==> config.mk <==
export PLATFORM = asap7
export DESIGN_NAME = button_event_gen
export DESIGN_NICKNAME = d
export VERILOG_FILES = /design/src/rtl/stopwatch_pkg.sv /design/src/rtl/btn_repeat.sv /design/src/rtl/button_event_gen.sv
export SDC_FILE = /design/constraint.sdc
export NUM_CORES = 1
export LEC_CHECK = 0
export ABC_AREA = 1
export BUFFER_PORTS_ARGS = -buffer_cell BUFx2_ASAP7_75t_R
export CORE_UTILIZATION = 55
export CORNER = TC
export CTS_CLUSTER_SIZE = 30
export DETAILED_ROUTE_END_ITERATION = 16
export GPL_ROUTABILITY_DRIVEN = 0
export PLACE_DENSITY_LB_ADDON = 0.12
export SLEW_MARGIN = 25
export SYNTH_ARGS = -nofsm -noshare
export SYNTH_HDL_FRONTEND = slang
export SYNTH_SLANG_ARGS = --single-unit
==> constraint.sdc <==
# times in ps, capacitances in fF
create_clock -name clk -period 280 [get_ports clk]
set_input_delay 0 -clock clk [delete_from_list [all_inputs] [get_ports clk]]
set_output_delay 0 -clock clk [all_outputs]
set_load 0.5 [all_outputs]
==> src/rtl/stopwatch_pkg.sv <==
// Shared types and constants for the stopwatch command path.
// Holds the inc-button repeat FSM states, counter width and default timing.
package stopwatch_pkg;

    typedef enum logic [1:0] {
        IDLE,
        HOLD,
        REPEAT
    } rep_state_t;

    localparam int unsigned MS_CNT_W      = 10;
    localparam int unsigned HOLD_MS_DEF   = 500;
    localparam int unsigned REPEAT_MS_DEF = 100;

endpackage : stopwatch_pkg

==> src/rtl/btn_repeat.sv <==
// One increment-button channel: press edge, hold delay, then periodic auto-repeat.
// Emits a one-cycle pulse per press and per repeat interval.
module btn_repeat
    import stopwatch_pkg::*;
#(
    parameter int unsigned HOLD_MS   = HOLD_MS_DEF,
    parameter int unsigned REPEAT_MS = REPEAT_MS_DEF
) (
    input  logic clk,
    input  logic rst,
    input  logic en,
    input  logic ms_tick,
    input  logic lvl,
    output logic pulse,
    output logic rep
);

    localparam logic [MS_CNT_W-1:0] HOLD_CNT   = MS_CNT_W'(HOLD_MS);
    localparam logic [MS_CNT_W-1:0] REPEAT_CNT = MS_CNT_W'(REPEAT_MS);

    rep_state_t          state_q;
    rep_state_t          state_d;
    logic [MS_CNT_W-1:0] cnt_q;
    logic [MS_CNT_W-1:0] cnt_d;
    logic [MS_CNT_W-1:0] cnt_inc;
    logic                lvl_q;
    logic                rise;
    logic                pulse_d;

    assign rise    = lvl & ~lvl_q;
    assign cnt_inc = cnt_q + MS_CNT_W'(1);

    // State, counter and output registers; lvl_q resets high so a held button gives no edge.
    always_ff @(posedge clk) begin
        if (rst) begin
            state_q <= IDLE;
            cnt_q   <= '0;
            lvl_q   <= 1'b1;
            pulse   <= 1'b0;
            rep     <= 1'b0;
        end else begin
            state_q <= state_d;
            cnt_q   <= cnt_d;
            lvl_q   <= lvl;
            pulse   <= pulse_d;
            rep     <= (state_d == REPEAT);
        end
    end

    // Next state; a release always wins over a coincident tick.
    always_comb begin
        state_d = state_q;
        cnt_d   = cnt_q;
        pulse_d = 1'b0;
        if (!en) begin
            state_d = IDLE;
            cnt_d   = '0;
        end else begin
            unique case (state_q)
                IDLE: begin
                    if (rise) begin
                        pulse_d = 1'b1;
                        cnt_d   = '0;
                        state_d = HOLD;
                    end
                end
                HOLD: begin
                    if (!lvl) begin
                        state_d = IDLE;
                        cnt_d   = '0;
                    end else if (ms_tick) begin
                        if (cnt_inc == HOLD_CNT) begin
                            pulse_d = 1'b1;
                            cnt_d   = '0;
                            state_d = REPEAT;
                        end else begin
                            cnt_d = cnt_inc;
                        end
                    end
                end
                REPEAT: begin
                    if (!lvl) begin
                        state_d = IDLE;
                        cnt_d   = '0;
                    end else if (ms_tick) begin
                        if (cnt_inc == REPEAT_CNT) begin
                            pulse_d = 1'b1;
                            cnt_d   = '0;
                        end else begin
                            cnt_d = cnt_inc;
                        end
                    end
                end
                default: begin
                    state_d = IDLE;
                    cnt_d   = '0;
                end
            endcase
        end
    end

endmodule : btn_repeat

==> src/rtl/button_event_gen.sv <==
// Turns debounced button/switch levels into one-cycle timer command strobes.
// Start/stop/softrst strobe once per press; the inc buttons auto-repeat while held.
module button_event_gen
    import stopwatch_pkg::*;
#(
    parameter int unsigned HOLD_MS   = HOLD_MS_DEF,
    parameter int unsigned REPEAT_MS = REPEAT_MS_DEF
) (
    input  logic clk,
    input  logic rst,
    input  logic clk1k,
    input  logic en,
    input  logic start_lvl,
    input  logic stop_lvl,
    input  logic softrst_lvl,
    input  logic inc_min_lvl,
    input  logic inc_sec_lvl,
    output logic start,
    output logic stop,
    output logic softrst,
    output logic inc_min,
    output logic inc_sec,
    output logic repeating
);

    logic clk1k_q;
    logic start_q;
    logic stop_q;
    logic softrst_q;
    logic ms_tick_c;
    logic start_rise;
    logic stop_rise;
    logic softrst_rise;
    logic rep_min;
    logic rep_sec;

    assign ms_tick_c    = clk1k & ~clk1k_q;
    assign start_rise   = start_lvl & ~start_q;
    assign stop_rise    = stop_lvl & ~stop_q;
    assign softrst_rise = softrst_lvl & ~softrst_q;

    // Edge history keeps tracking while disabled; stop takes priority over start.
    always_ff @(posedge clk) begin
        if (rst) begin
            clk1k_q   <= 1'b0;
            start_q   <= 1'b1;
            stop_q    <= 1'b1;
            softrst_q <= 1'b1;
            start     <= 1'b0;
            stop      <= 1'b0;
            softrst   <= 1'b0;
            repeating <= 1'b0;
        end else begin
            clk1k_q   <= clk1k;
            start_q   <= start_lvl;
            stop_q    <= stop_lvl;
            softrst_q <= softrst_lvl;
            start     <= en & start_rise & ~stop_rise;
            stop      <= en & stop_rise;
            softrst   <= en & softrst_rise;
            repeating <= rep_min | rep_sec;
        end
    end

    btn_repeat #(
        .HOLD_MS   (HOLD_MS),
        .REPEAT_MS (REPEAT_MS)
    ) u_inc_min (
        .clk     (clk),
        .rst     (rst),
        .en      (en),
        .ms_tick (ms_tick_c),
        .lvl     (inc_min_lvl),
        .pulse   (inc_min),
        .rep     (rep_min)
    );

    btn_repeat #(
        .HOLD_MS   (HOLD_MS),
        .REPEAT_MS (REPEAT_MS)
    ) u_inc_sec (
        .clk     (clk),
        .rst     (rst),
        .en      (en),
        .ms_tick (ms_tick_c),
        .lvl     (inc_sec_lvl),
        .pulse   (inc_sec),
        .rep     (rep_sec)
    );

endmodule : button_event_gen
Yosys cells after proc, flatten, opt, wreduce, memory -nomap -nowiden
Index checks and enable logic that the tools add are counted.
- add/subtract/negate cells: 2
- equality and inequality tests: 16
- muxes and demuxes: 46
- bitwise logic cells: 19
- reduce and logical (&&, ||, !) cells: 5
- operators by type and width (kind ; number):
    $mux W10 ; 14
    $pmux W10 S3 ; 2
    $mux W2 ; 12
    $add A10 B1 Y10 const B ; 2
    $eq A10 B7 Y1 const B ; 2
    $eq A10 B9 Y1 const B ; 2
    $mux W1 ; 14
    $ne A3 B3 Y1 const B ; 4
    $pmux W2 S3 ; 2
    $and A1 B1 Y1 ; 10
    $eq A2 B2 Y1 const B ; 4
    $not A1 Y1 ; 8
    $pmux W1 S3 ; 2
    $reduce_and A3 Y1 ; 2
    $eq A2 B1 Y1 const B ; 2
    $logic_not A2 Y1 ; 2
    $ne A2 B1 Y1 const B ; 2
    $reduce_or A2 Y1 ; 1
    $or A1 B1 Y1 ; 1
- register bits after elaboration: 38
- bits of input ports: 9
- output and inout bits: 6
- word-level logic and storage cells: 106

Logic depth before layout (Yosys ltp)
Gate-level depths: netlist (run 1).
- depth in word-level cells: 8
- depth in mapped cells: 11
- depth with buffers taken out: 11

Cells and area by module
From an unflattened synthesis (run 1), not the netlist that was laid out.
- cells, all modules: 277
- area total of the unflattened synthesis: 33.301 sq um
- modules (own cells, without submodules) (module ; times used ; cells each ; area each (sq um) ; seq. area each (sq um)):
    btn_repeat at u_inc_sec ; 1 ; 127 ; 14.770 ; 4.082
    btn_repeat at u_inc_min ; 1 ; 125 ; 14.711 ; 4.082
    button_event_gen ; 1 ; 25 ; 3.820 ; 2.333

Least setup slack after synthesis (run 1)
Ideal clock, no wire load.
- path kind: flip-flop to flip-flop
- start point: register u_inc_min.cnt_q[4]
- end point: register u_inc_min.cnt_q[2]
- library setup time: 14.3 ps
- arrival time: 291.5 ps
- required time: 265.7 ps
- path slack: -25.8 ps
- cell stages (with the launch flop): 10
- buffers on the path: 0
- clock period less this slack: 305.8 ps
- path through: DFFHQNx1 NOR2x2 AND3x2 AND2x4 XOR2x1 NOR2x1 AOI21x1 NOR2x2 NAND2x2 AND2x4
- cells in the longest elaborated chain, start to end: 6
- elaborated cells between the ends (all ways): 10
- classes of those cells: 1 x add/sub; 2 x eq/ne; 7 x mux
- ends and longest elaborated chain (element ; RTL line ; source):
    from (decl) ; btn_repeat.sv:23 ; logic [MS_CNT_W-1:0] cnt_q;
    from (signal assigned) ; btn_repeat.sv:43 ; cnt_q <= cnt_d;
    $add A10 B1 Y10 * ; btn_repeat.sv:31 ; assign cnt_inc = cnt_q + MS_CNT_W'(1);
    $eq A10 B7 Y1 / $eq A10 B9 Y1 (equally long branches) ; btn_repeat.sv:86, btn_repeat.sv:72 ;
    $mux W10 (on tied branches) ; btn_repeat.sv:86, btn_repeat.sv:72 ;
    $mux W10 (on tied branches) ; btn_repeat.sv:85, btn_repeat.sv:71 ;
    $mux W10 (on tied branches) ; btn_repeat.sv:82, btn_repeat.sv:68 ;
    $pmux W10 S3 * ; btn_repeat.sv:59 ; unique case (state_q)
Every way passes the cells marked *; elsewhere a longest branch is shown, timed or not. The select of a mux whose other input is x is not followed.
A chain may end at the register's enable or synchronous reset.

Final worst setup path (run 1)
- start point: register u_inc_sec.cnt_q[3]
- end point: register u_inc_sec.cnt_q[7]
- cells in the longest elaborated chain, start to end: 6
- elaborated cells between the ends (all ways): 10
- classes of those cells: 1 x add/sub; 2 x eq/ne; 7 x mux
- ends and longest elaborated chain (element ; RTL line):
    from (decl) ; btn_repeat.sv:23
    from (signal assigned) ; btn_repeat.sv:43
    $add A10 B1 Y10 * ; btn_repeat.sv:31
    $eq A10 B7 Y1 / $eq A10 B9 Y1 (equally long branches) ; btn_repeat.sv:86, btn_repeat.sv:72
    $mux W10 (on tied branches) ; btn_repeat.sv:86, btn_repeat.sv:72
    $mux W10 (on tied branches) ; btn_repeat.sv:85, btn_repeat.sv:71
    $mux W10 (on tied branches) ; btn_repeat.sv:82, btn_repeat.sv:68
    $pmux W10 S3 * ; btn_repeat.sv:59
Marks and branches as above.

==> results by stage, run 1 <==
Final layout:
- The area growth from synthesis to layout is 30.9%.
- For this run, the post-layout net count is 365.
- The end-of-flow core utilization is 0.737.
- The repair_antennas step left the layout with diodes totalling 0.
- Fill cells in the final layout number 305.
- The final cell count without fillers is 413.
- The fraction of layout cells with a size suffix above 1 is 0.445.

Clock tree:
- The clock sink count is 36.
- The CTS clock-pin slew for the worst setup and hold paths is 38 ps.
- The clock passes through at most 2 buffers.
- The CTS buffer count is 5.
- The clock tree from TritonCTS is done.
- In this run the number of H-tree levels came out at 2.
- The worst-skew pair later-pin latency is 54 ps.
- The root buffer cell chosen for the clock tree is BUFx2_ASAP7_75t_R.

STA:
- The hold violation total from the final report came to 0.
- The worst slew margin relative to its limit is 0.763.
- For the final database, setup skew stands at 5.82 ps.
- After layout, the minimum clock period comes to 288 ps.
- Setup violations remaining at the end of the flow were counted as 9.
- The share of the clock period used by the worst path after layout is 1.03.
- The maximum clock frequency is 3.47 GHz.
- The setup slack after layout is -8.12 ps.
- The max-slew violation count is 0.
- At the pin with the least slew margin, the transition time is 75.7 ps.
- On the final layout, the worst hold slack is 2.40 ps.
- Setup repair after global routing could not meet its margin everywhere.

Yosys:
- The biggest area contributor in the post-synthesis netlist is DFFHQNx1_ASAP7_75t_R.
- The combined area of all synthesized cells is 32.6 µm².
- The commonest cells after synthesis are 37 x INVx1_ASAP7_75t_R, 36 x DFFHQNx1_ASAP7_75t_R, 29 x NAND2x1_ASAP7_75t_R.
- The total number of yosys warnings is 1.
- The most frequent cell after synthesis is INVx1_ASAP7_75t_R.
- The number of different library cells in the post-synthesis netlist is 34.
- The count of state elements after synthesis is 36.
- The most frequently used flop master after synthesis is DFFHQNx1_ASAP7_75t_R.
- The proportion of synthesized chip area in sequential cells is 0.322.
- After synthesis, the cell types taking the most area are DFFHQNx1_ASAP7_75t_R 32%, AOI21x1_ASAP7_75t_R 10%, NAND2x1_ASAP7_75t_R 7.8%.
- The count of mapped cells out of synthesis is 264.
- The async set or reset register ratio after synthesis is 0.
- The average instance area after synthesis is 0.124 µm².
- The number of nets produced by synthesis is 273.
- The top-area cell type share of the netlist area is 0.322.

Setup path:
- Of all nets on the critical path, the largest fanout is 3.
- On the worst path, the slowest cell contributes a delay of 75 ps.
- The depth of the worst register-to-register path is 10.
- The largest individual stage delay along the critical path comes from the cell DFFHQNx1_ASAP7_75t_R.
- The worst setup path category is reg -> reg.
- The worst setup path is captured at a flop.
- The worst setup path is launched from a flop.
- The signal on the critical path passes through NOR2x2 > NAND3x2 > INVx3 > NAND2x2 > XOR2x1 > OAI21x1 > AOI21x1 > BUFx6f > NAND3x1 > AOI21x1.
- For the worst setup path, the data arrival time is 327 ps.
- The required arrival time at the worst endpoint is 319 ps.
- In this design, the critical path's most frequently occurring cell is AOI21x1_ASAP7_75t_R.

Drt:
- For this block, the via count after detailed routing is 2452.
- The sum of M3 wire segment lengths after detailed routing is 283 µm.
- The post-route M2 wirelength is 227 µm.
- The total DRC errors in the routed layout is 0.
- Once detail routing completed, the nets flagged for antenna violations numbered 0.
- After detailed routing, the M4 layer carries 42 µm of wire.
- The detail-routed via count per cell is 5.94.
- The average wire per cell in the routed design is 1.37 µm.
- The first routing iteration left 24 violations.
- Summed over all layers, the routed wires come to 567 µm.
- The number of optimization iterations in the first detailed-route pass is 3.

Power and ir drop:
- The total power is 306 µW.
- Internal power comes to 235 µW.
- Of the total power, the clock network draws 0.408.
- The share of total power dissipated in combinational logic is 0.092.
- The cell area power density is 7160 nW/µm².
- The standby leakage power is 44.6 nW.
- Of the total power, registers draw 0.500.
- IR analysis of the VDD net gives a maximum drop of 2.14 mV.
- The switching component of the power is 71.2 µW.
- The switching part of the total is 0.233.

Floorplanning:
- The placeable core area is 58.0 µm².
- For this configuration, the core starts out at a cell density of 0.563.
- The die span in y is 9.70 µm.
- After floorplanning, the core was divided into 28 placement rows.
- 15 I/O pins were placed.
- Measured along the x axis, the die boundary spans 9.70 µm.
- The floorplan step defined a die boundary enclosing 94.2 µm².

Run status:
- The checks that failed: negative setup slack.
- The run finished, with violations left.

Run:
- The tool flagged a number of max-cap violations equal to 0.

Placed design:
- Once placement completed, the tool counted placed cells totaling 371.
- The HPWL after detailed placement is 427 µm.
- Input and output buffers added on the ports amount to 14.

Global route:
- Across every metal layer, demand over resource in global routing totals 0.0769.
- The number of global-route vias before repair was 2327.
- The wire length of the first global-routing pass is 971 µm.
- Summed over all layers, the global routing overflow is 0.
- Entering global routing, the biggest net connects 13 pins.

Hold path:
- The min-delay analysis places its worst path in the category in -> reg.
- The worst hold path was traced through 5 stages.
[flip-flops by register name (all words and copies together) (netlist names)]
signal,flops
u_inc_sec.cnt_q,10
start,1
u_inc_min.cnt_q,10
u_inc_min.pulse,1
u_inc_sec.lvl_q,1
softrst_q,1
clk1k_q,1
u_inc_min.state_q,2
u_inc_sec.state_q,1
repeating,1
stop,1
stop_q,1
u_inc_min.lvl_q,1
softrst,1
u_inc_sec.pulse,1
u_inc_sec.rep,1
start_q,1
[cell usage in the layout (no fill, tap or decap), types with 3 or more instances in the layout]
master,instances
AND2x4_ASAP7_75t_R,5
OR3x1_ASAP7_75t_R,3
AND3x1_ASAP7_75t_R,14
BUFx2_ASAP7_75t_R,40
INVx2_ASAP7_75t_R,6
NAND2x1_ASAP7_75t_R,28
XOR2x1_ASAP7_75t_R,3
OR2x2_ASAP7_75t_R,4
INVx3_ASAP7_75t_R,3
BUFx3_ASAP7_75t_R,50
BUFx6f_ASAP7_75t_R,5
OA21x2_ASAP7_75t_R,8
AND2x2_ASAP7_75t_R,7
NAND2x2_ASAP7_75t_R,8
NAND3x1_ASAP7_75t_R,3
OA211x2_ASAP7_75t_R,3
DFFHQNx1_ASAP7_75t_R,34
AO21x1_ASAP7_75t_R,6
OAI21x1_ASAP7_75t_R,12
NOR2x1_ASAP7_75t_R,21
INVx1_ASAP7_75t_R,37
NOR2x2_ASAP7_75t_R,6
AOI21x1_ASAP7_75t_R,28
[per-stage QoR]
| step | area [µm²] | setup slack (ps) | TNS, ps |
|---|---|---|---|
| after floorplan | 32.7 | -24.4 | -144 |
| after global placement | 38.7 | -5.90 | -17.0 |
| after detailed placement | 38.7 | -11.1 | -33.9 |
| after CTS | 41.8 | -8.44 | -36.7 |
| after global routing | 42.7 | -18.9 | -209 |
| final | 42.7 | -8.12 | -42.2 |
[per-layer routing]
metal / track usage / part of all wire / vias to the layer above
M7: 0 / 0 / -
M4: 0.0211 / 0.074 / 17
M1: - / - / 1026
M6: 0 / 0 / 0
M5: 0.0220 / 0.023 / 0
M2: 0.173 / 0.40 / 1312
M3: 0.156 / 0.50 / 97
[area by class of cell]
class | count | area, µm² | area share
multi-input cells | 177 | 19.6 | 0.459
flip-flops and latches | 36 | 10.5 | 0.246
repair buffers | 90 | 7.65 | 0.179
inverters | 46 | 2.22 | 0.0519
well taps | 56 | 1.63 | 0.0382
clock buffers | 7 | 1.01 | 0.0235
clock inverters | 1 | 0.0729 | 0.00171
[kinds of logic after synthesis]
family,synth area share
AO/OA/AOI/OAI,0.218
buffers and inverters,0.0835
AND/OR/NAND/NOR,0.351
flip-flops,0.322
XOR/XNOR,0.0259
[power by group through the flow]
stage | Clock, mW | Combinational [mW] | Sequential (mW)
2_1_floorplan | 0 | 0.0155 | 0.160
3_5_place_dp | 0 | 0.0227 | 0.160
3_3_place_gp | 0 | 0.0226 | 0.160
6_report | 0.125 | 0.0282 | 0.153
5_1_grt | 0.130 | 0.0296 | 0.153
4_1_cts | 0.125 | 0.0273 | 0.153
[path summary, 6_finish.rpt]
| check | start | end | slack (ps) |
|---|---|---|---|
| worst max register to register | u_inc_sec.cnt_q[3] | u_inc_sec.cnt_q[7] | -8 |
| worst min register to register | stop_q | stop | 65 |
| worst max-delay path | u_inc_sec.cnt_q[3] | u_inc_sec.cnt_q[7] | -8 |
| worst min-delay path | inc_min_lvl | u_inc_min.lvl_q | 2 |
[repair_timing]
item / CTS / global route
gates resized for setup: 1 / 4
endpoints found under the hold margin: 15 / 1
pin swaps: 7 / 21
setup buffers: 5 / 8
hold buffers: 20 / 1
endpoints found under the setup margin: 9 / 21
[worst max-delay path, delay by kind of cell, from the launching register on]
family                    cells  cell delay [ps]
AOI/OAI and AO/OA             3               54
xor gates and xnor gates      1               28
buffers and inverters         2               40
DFF                           1               75
and+or+nand+nor               4               75
(Power assumes the default switching activity.)
==> run 2, diff against run 1 <==
--- a/config.mk
+++ b/config.mk
@@ -7,8 +7,9 @@
 export LEC_CHECK = 0
 export ABC_AREA = 1
 export BUFFER_PORTS_ARGS = -buffer_cell BUFx2_ASAP7_75t_R
-export CORE_UTILIZATION = 55
+export CORE_UTILIZATION = 40
 export CORNER = TC
+export CTS_BUF_LIST = BUFx4_ASAP7_75t_R BUFx8_ASAP7_75t_R
 export CTS_CLUSTER_SIZE = 30
 export DETAILED_ROUTE_END_ITERATION = 16
 export GPL_ROUTABILITY_DRIVEN = 0
@@ -17,3 +18,4 @@
 export SYNTH_ARGS = -nofsm -noshare
 export SYNTH_HDL_FRONTEND = slang
 export SYNTH_SLANG_ARGS = --single-unit
+export TNS_END_PERCENT = 10
==> run 2 against run 1 <==
Compared with the run above:
- the flow still finishes with violations (negative setup slack)
- combinational power about the same
- power decreased by 8.6%
- count of clock-buffer cells in the layout decreased by 2
- critical endpoint is now u_inc_sec.cnt_q[5]
- worst setup slack improved by 4.7 ps
- sequential share of layout area increased by 0.25 points
- largest power group unchanged
- critical path type unchanged
- core utilization decreased by 21 points
- critical path depth unchanged
- maximum frequency increased by 1.7%
- cell count increased by 1.7%
==> results by stage, run 2 (synthesis results as in run 1) <==
STA:
- The smallest hold slack was 0.827 ps (was 2.40 ps).
- The share of the clock period used by the worst path after layout is 1.01 (was 1.03).
- The worst slew margin relative to its limit is 0.650 (was 0.763).
- The maximum clock frequency was 3.53 GHz (was 3.47 GHz).
- The minimum clock period was 283 ps (was 288 ps).
- The setup slack after layout was -3.38 ps (was -8.12 ps).
- The max-slew violation count is 0 (unchanged).
- The pin slew with the least headroom to its limit is 112 ps (was 75.7 ps).
- The setup clock skew after layout is 4.18 ps (was 5.82 ps).
- The hold violation total from the final report is 0 (unchanged).
- RSZ-0062 raised after global routing: true (unchanged).
- The count of final setup violators is 4 (was 9).

Drt:
- The sum of M3 wire segment lengths after detailed routing came to 280 µm (was 283 µm).
- The highest metal layer with signal wires is M5 (unchanged).
- The length of routed M4 wiring is 36 µm (was 42 µm).
- The number of optimization iterations in the first detailed-route pass is 3 (unchanged).
- The number of DRC markers after the initial detailed-route iteration was 24 (unchanged).
- The post-route M2 wirelength is 244 µm (was 227 µm).
- The average wire per cell in the routed design is 1.37 µm (about the same).
- The detail-routed via count per cell was 5.71 (was 5.94).
- The total detailed-routing wirelength was 576 µm (was 567 µm).
- The number of vias after detailed routing was 2398 (was 2452).
- The total DRC errors in the routed layout is 0 (unchanged).
- The residual antenna-violating net count after detailed routing is 0 (unchanged).

Global route:
- The number of global-route vias before repair was 2319 (was 2327).
- The overall fraction of global-route tracks in use was 0.0627 (was 0.0769).
- The wire length of the first global-routing pass is 988 µm (was 971 µm).
- The sum of overflow across all layers after global routing is 0 (unchanged).
- The maximum number of pins on one net before global-route repair is 14 (was 13).

Power and ir drop:
- The power share of the sequential group is 0.549 (was 0.500).
- The total power is 280 µW (was 306 µW).
- The internal cell power came to 203 µW (was 235 µW).
- The standby leakage power came to 42.9 nW (was 44.6 nW).
- The part of the power in combinational logic is 0.100 (was 0.092).
- The part of the power in the clock network was 0.351 (was 0.408).
- The switching part of the total is 0.273 (was 0.233).
- The cell area power density was 6610 nW/µm² (was 7160 nW/µm²).
- The switching component of the power was 76.3 µW (was 71.2 µW).
- The worst-case vdd ir drop was 2.65 mV (was 2.14 mV).

Final layout:
- The most frequent standard cell in the layout excluding fill and tap cells is BUFx3_ASAP7_75t_R (unchanged).
- The area of all placed cells without fillers is 42.3 µm² (was 42.7 µm²).
- The area growth from synthesis to layout came to 29.5% (was 30.9%).
- The fraction of layout cells with a size suffix above 1 is 0.444 (was 0.445).
- Leading cell types in the layout, fill and taps excluded: 48 x BUFx3_ASAP7_75t_R, 36 x BUFx2_ASAP7_75t_R, 35 x INVx1_ASAP7_75t_R (was 50 x BUFx3_ASAP7_75t_R, 40 x BUFx2_ASAP7_75t_R, 37 x INVx1_ASAP7_75t_R).
- The antenna cell count is 0 (unchanged).
- The total area of multi-input combinational cells was 19.5 µm² (was 19.6 µm²).
- The count of nets after finishing is 362 (was 365).
- The sequential cell area in the final layout is 10.5 µm² (unchanged).
- Largest registers in the final layout: u_inc_min.cnt_q (10), u_inc_sec.cnt_q (10), u_inc_min.state_q (2) (unchanged).
- The fill cell instance count of the final layout came to 450 (was 305).

Clock tree:
- The CTS clock-pin slew for the worst setup and hold paths is 27 ps (was 38 ps).
- The clock root buffer is BUFx4_ASAP7_75t_R (was BUFx2_ASAP7_75t_R).
- The clock sink count is 36 (unchanged).
- The clock tree from TritonCTS is done (unchanged).
- The worst-skew pair later-pin latency was 57 ps (was 54 ps).
- The CTS buffer count is 5 (unchanged).
- The count of H-tree levels built during CTS is 2 (unchanged).
- The clock tree buffer depth is 2 (unchanged).

Setup path:
- The highest-delay cell along the critical path is DFFHQNx1_ASAP7_75t_R (unchanged).
- The worst setup path category is reg -> reg (unchanged).
- The worst-path maximum fanout came to 6 (was 3).
- The kind of end point of the critical path was a flop (unchanged).
- The data arrival time of the critical path is 327 ps (about the same).
- The cell seen most often among critical-path stages was AOI21x1_ASAP7_75t_R (unchanged).
- The register-to-register setup slack is -3 ps (was -8 ps).
- The critical path's largest stage delay came to 65 ps (was 75 ps).
- Worst path cell trace: NOR2x2 > NAND3x2 > INVx3 > NAND2x2 > XOR2x1 > OAI21x1 > AOI21x1 > BUFx3 > NAND3x1 > AOI21x1 (was NOR2x2 > NAND3x2 > INVx3 > NAND2x2 > XOR2x1 > OAI21x1 > AOI21x1 > BUFx6f > NAND3x1 > AOI21x1).
- The type of origin of the critical path was a flop (unchanged).
- The required arrival time at the worst endpoint is 324 ps (was 319 ps).

Floorplanning:
- The top-level port count is 15 (unchanged).
- The initial cell density of the core was 0.409 (was 0.563).
- The count of standard-cell rows is 33 (was 28).
- The die span in y was 11.0 µm (was 9.70 µm).
- The placeable core area was 79.9 µm² (was 58.0 µm²).
- The total die area was 122 µm² (was 94.2 µm²).
- The horizontal die dimension is 11.0 µm (was 9.70 µm).

Placed design:
- The total cell area at the placement stage was 39.4 µm² (was 38.7 µm²).
- The HPWL after detailed placement is 452 µm (was 427 µm).
- The number of I/O port buffers is 14 (unchanged).
- The pre-CTS setup slack is -6.22 ps (was -11.1 ps).

Run:
- The max-capacitance violation count is 0 (unchanged).

Hold path:
- The class of the tightest hold or removal check is in -> reg (unchanged).

Run status:
- Run status: finished, violations left (unchanged).
- Violations in the final reports: negative setup slack (unchanged).
## run 2: changes by cell type in the layout (fill, tap and decap cells not counted), moves of 2 or more
cell / previous run / this run
INVx1_ASAP7_75t_R: 37 / 35
BUFx2_ASAP7_75t_R: 40 / 36
BUFx4_ASAP7_75t_R: 0 / 5
INVx2_ASAP7_75t_R: 6 / 8
BUFx3_ASAP7_75t_R: 50 / 48
INVx4_ASAP7_75t_R: 0 / 2
BUFx6f_ASAP7_75t_R: 5 / 3
## run 2: area by class of cell
type,instances,share of cell area
Clock buffer,5,0.0121
Inverter,46,0.0531
Clock inverter,3,0.00655
Tap cell,66,0.0455
Sequential cell,36,0.249
Timing Repair Buffer,87,0.172
Multi-Input combinational cell,177,0.462
## run 2: repair_timing
| action | CTS | global route |
|---|---|---|
| hold buffers | 22 | 0 |
| setup buffers | 0 | 4 |
| hold endpoints to repair | 13 | 0 |
| pin swaps | 0 | 4 |
| endpoints found under the setup margin | 4 | 17 |
| resized for setup | 0 | 4 |
## run 2: worst max-delay path, delay by kind of cell (launching register included)
kind / cells / cell delay, ps
AOI/OAI and AO/OA: 3 / 55
xor gates and xnor gates: 1 / 28
and+or+nand+nor: 4 / 79
buffers and inverters: 2 / 41
DFF: 1 / 65
## run 2: worst paths after layout
check                     start                  to  cells after the start
max          u_inc_sec.cnt_q[0]  u_inc_sec.cnt_q[5]                     10
min reg2reg              stop_q                stop                      2
min                 inc_min_lvl     u_inc_min.lvl_q                      5
max reg2reg  u_inc_sec.cnt_q[0]  u_inc_sec.cnt_q[5]                     10
## run 2: power by group through the flow
stage               logic [mW]  clock network [mW]  registers [mW]
floorplan               0.0155                   0           0.160
CTS                     0.0279               0.101           0.154
finish                  0.0281              0.0980           0.154
global placement        0.0231                   0           0.160
detailed placement      0.0232                   0           0.160
global route            0.0294               0.105           0.154
## run 2: metrics by stage
stage                      util  cells  setup TNS [ps]
after floorplan               -    264            -154
after global placement    0.493    386           -15.5
after detailed placement  0.493    386           -23.3
after CTS                 0.523    416           -23.8
after global routing      0.529    420            -123
final                     0.529    420           -10.9
## run 2: layer usage
layer | vias up | track usage
M7 | - | 0
M6 | 0 | 0
M5 | 0 | 0.0191
M4 | 15 | 0.0187
M3 | 89 | 0.127
M2 | 1272 | 0.139
M1 | 1022 | -
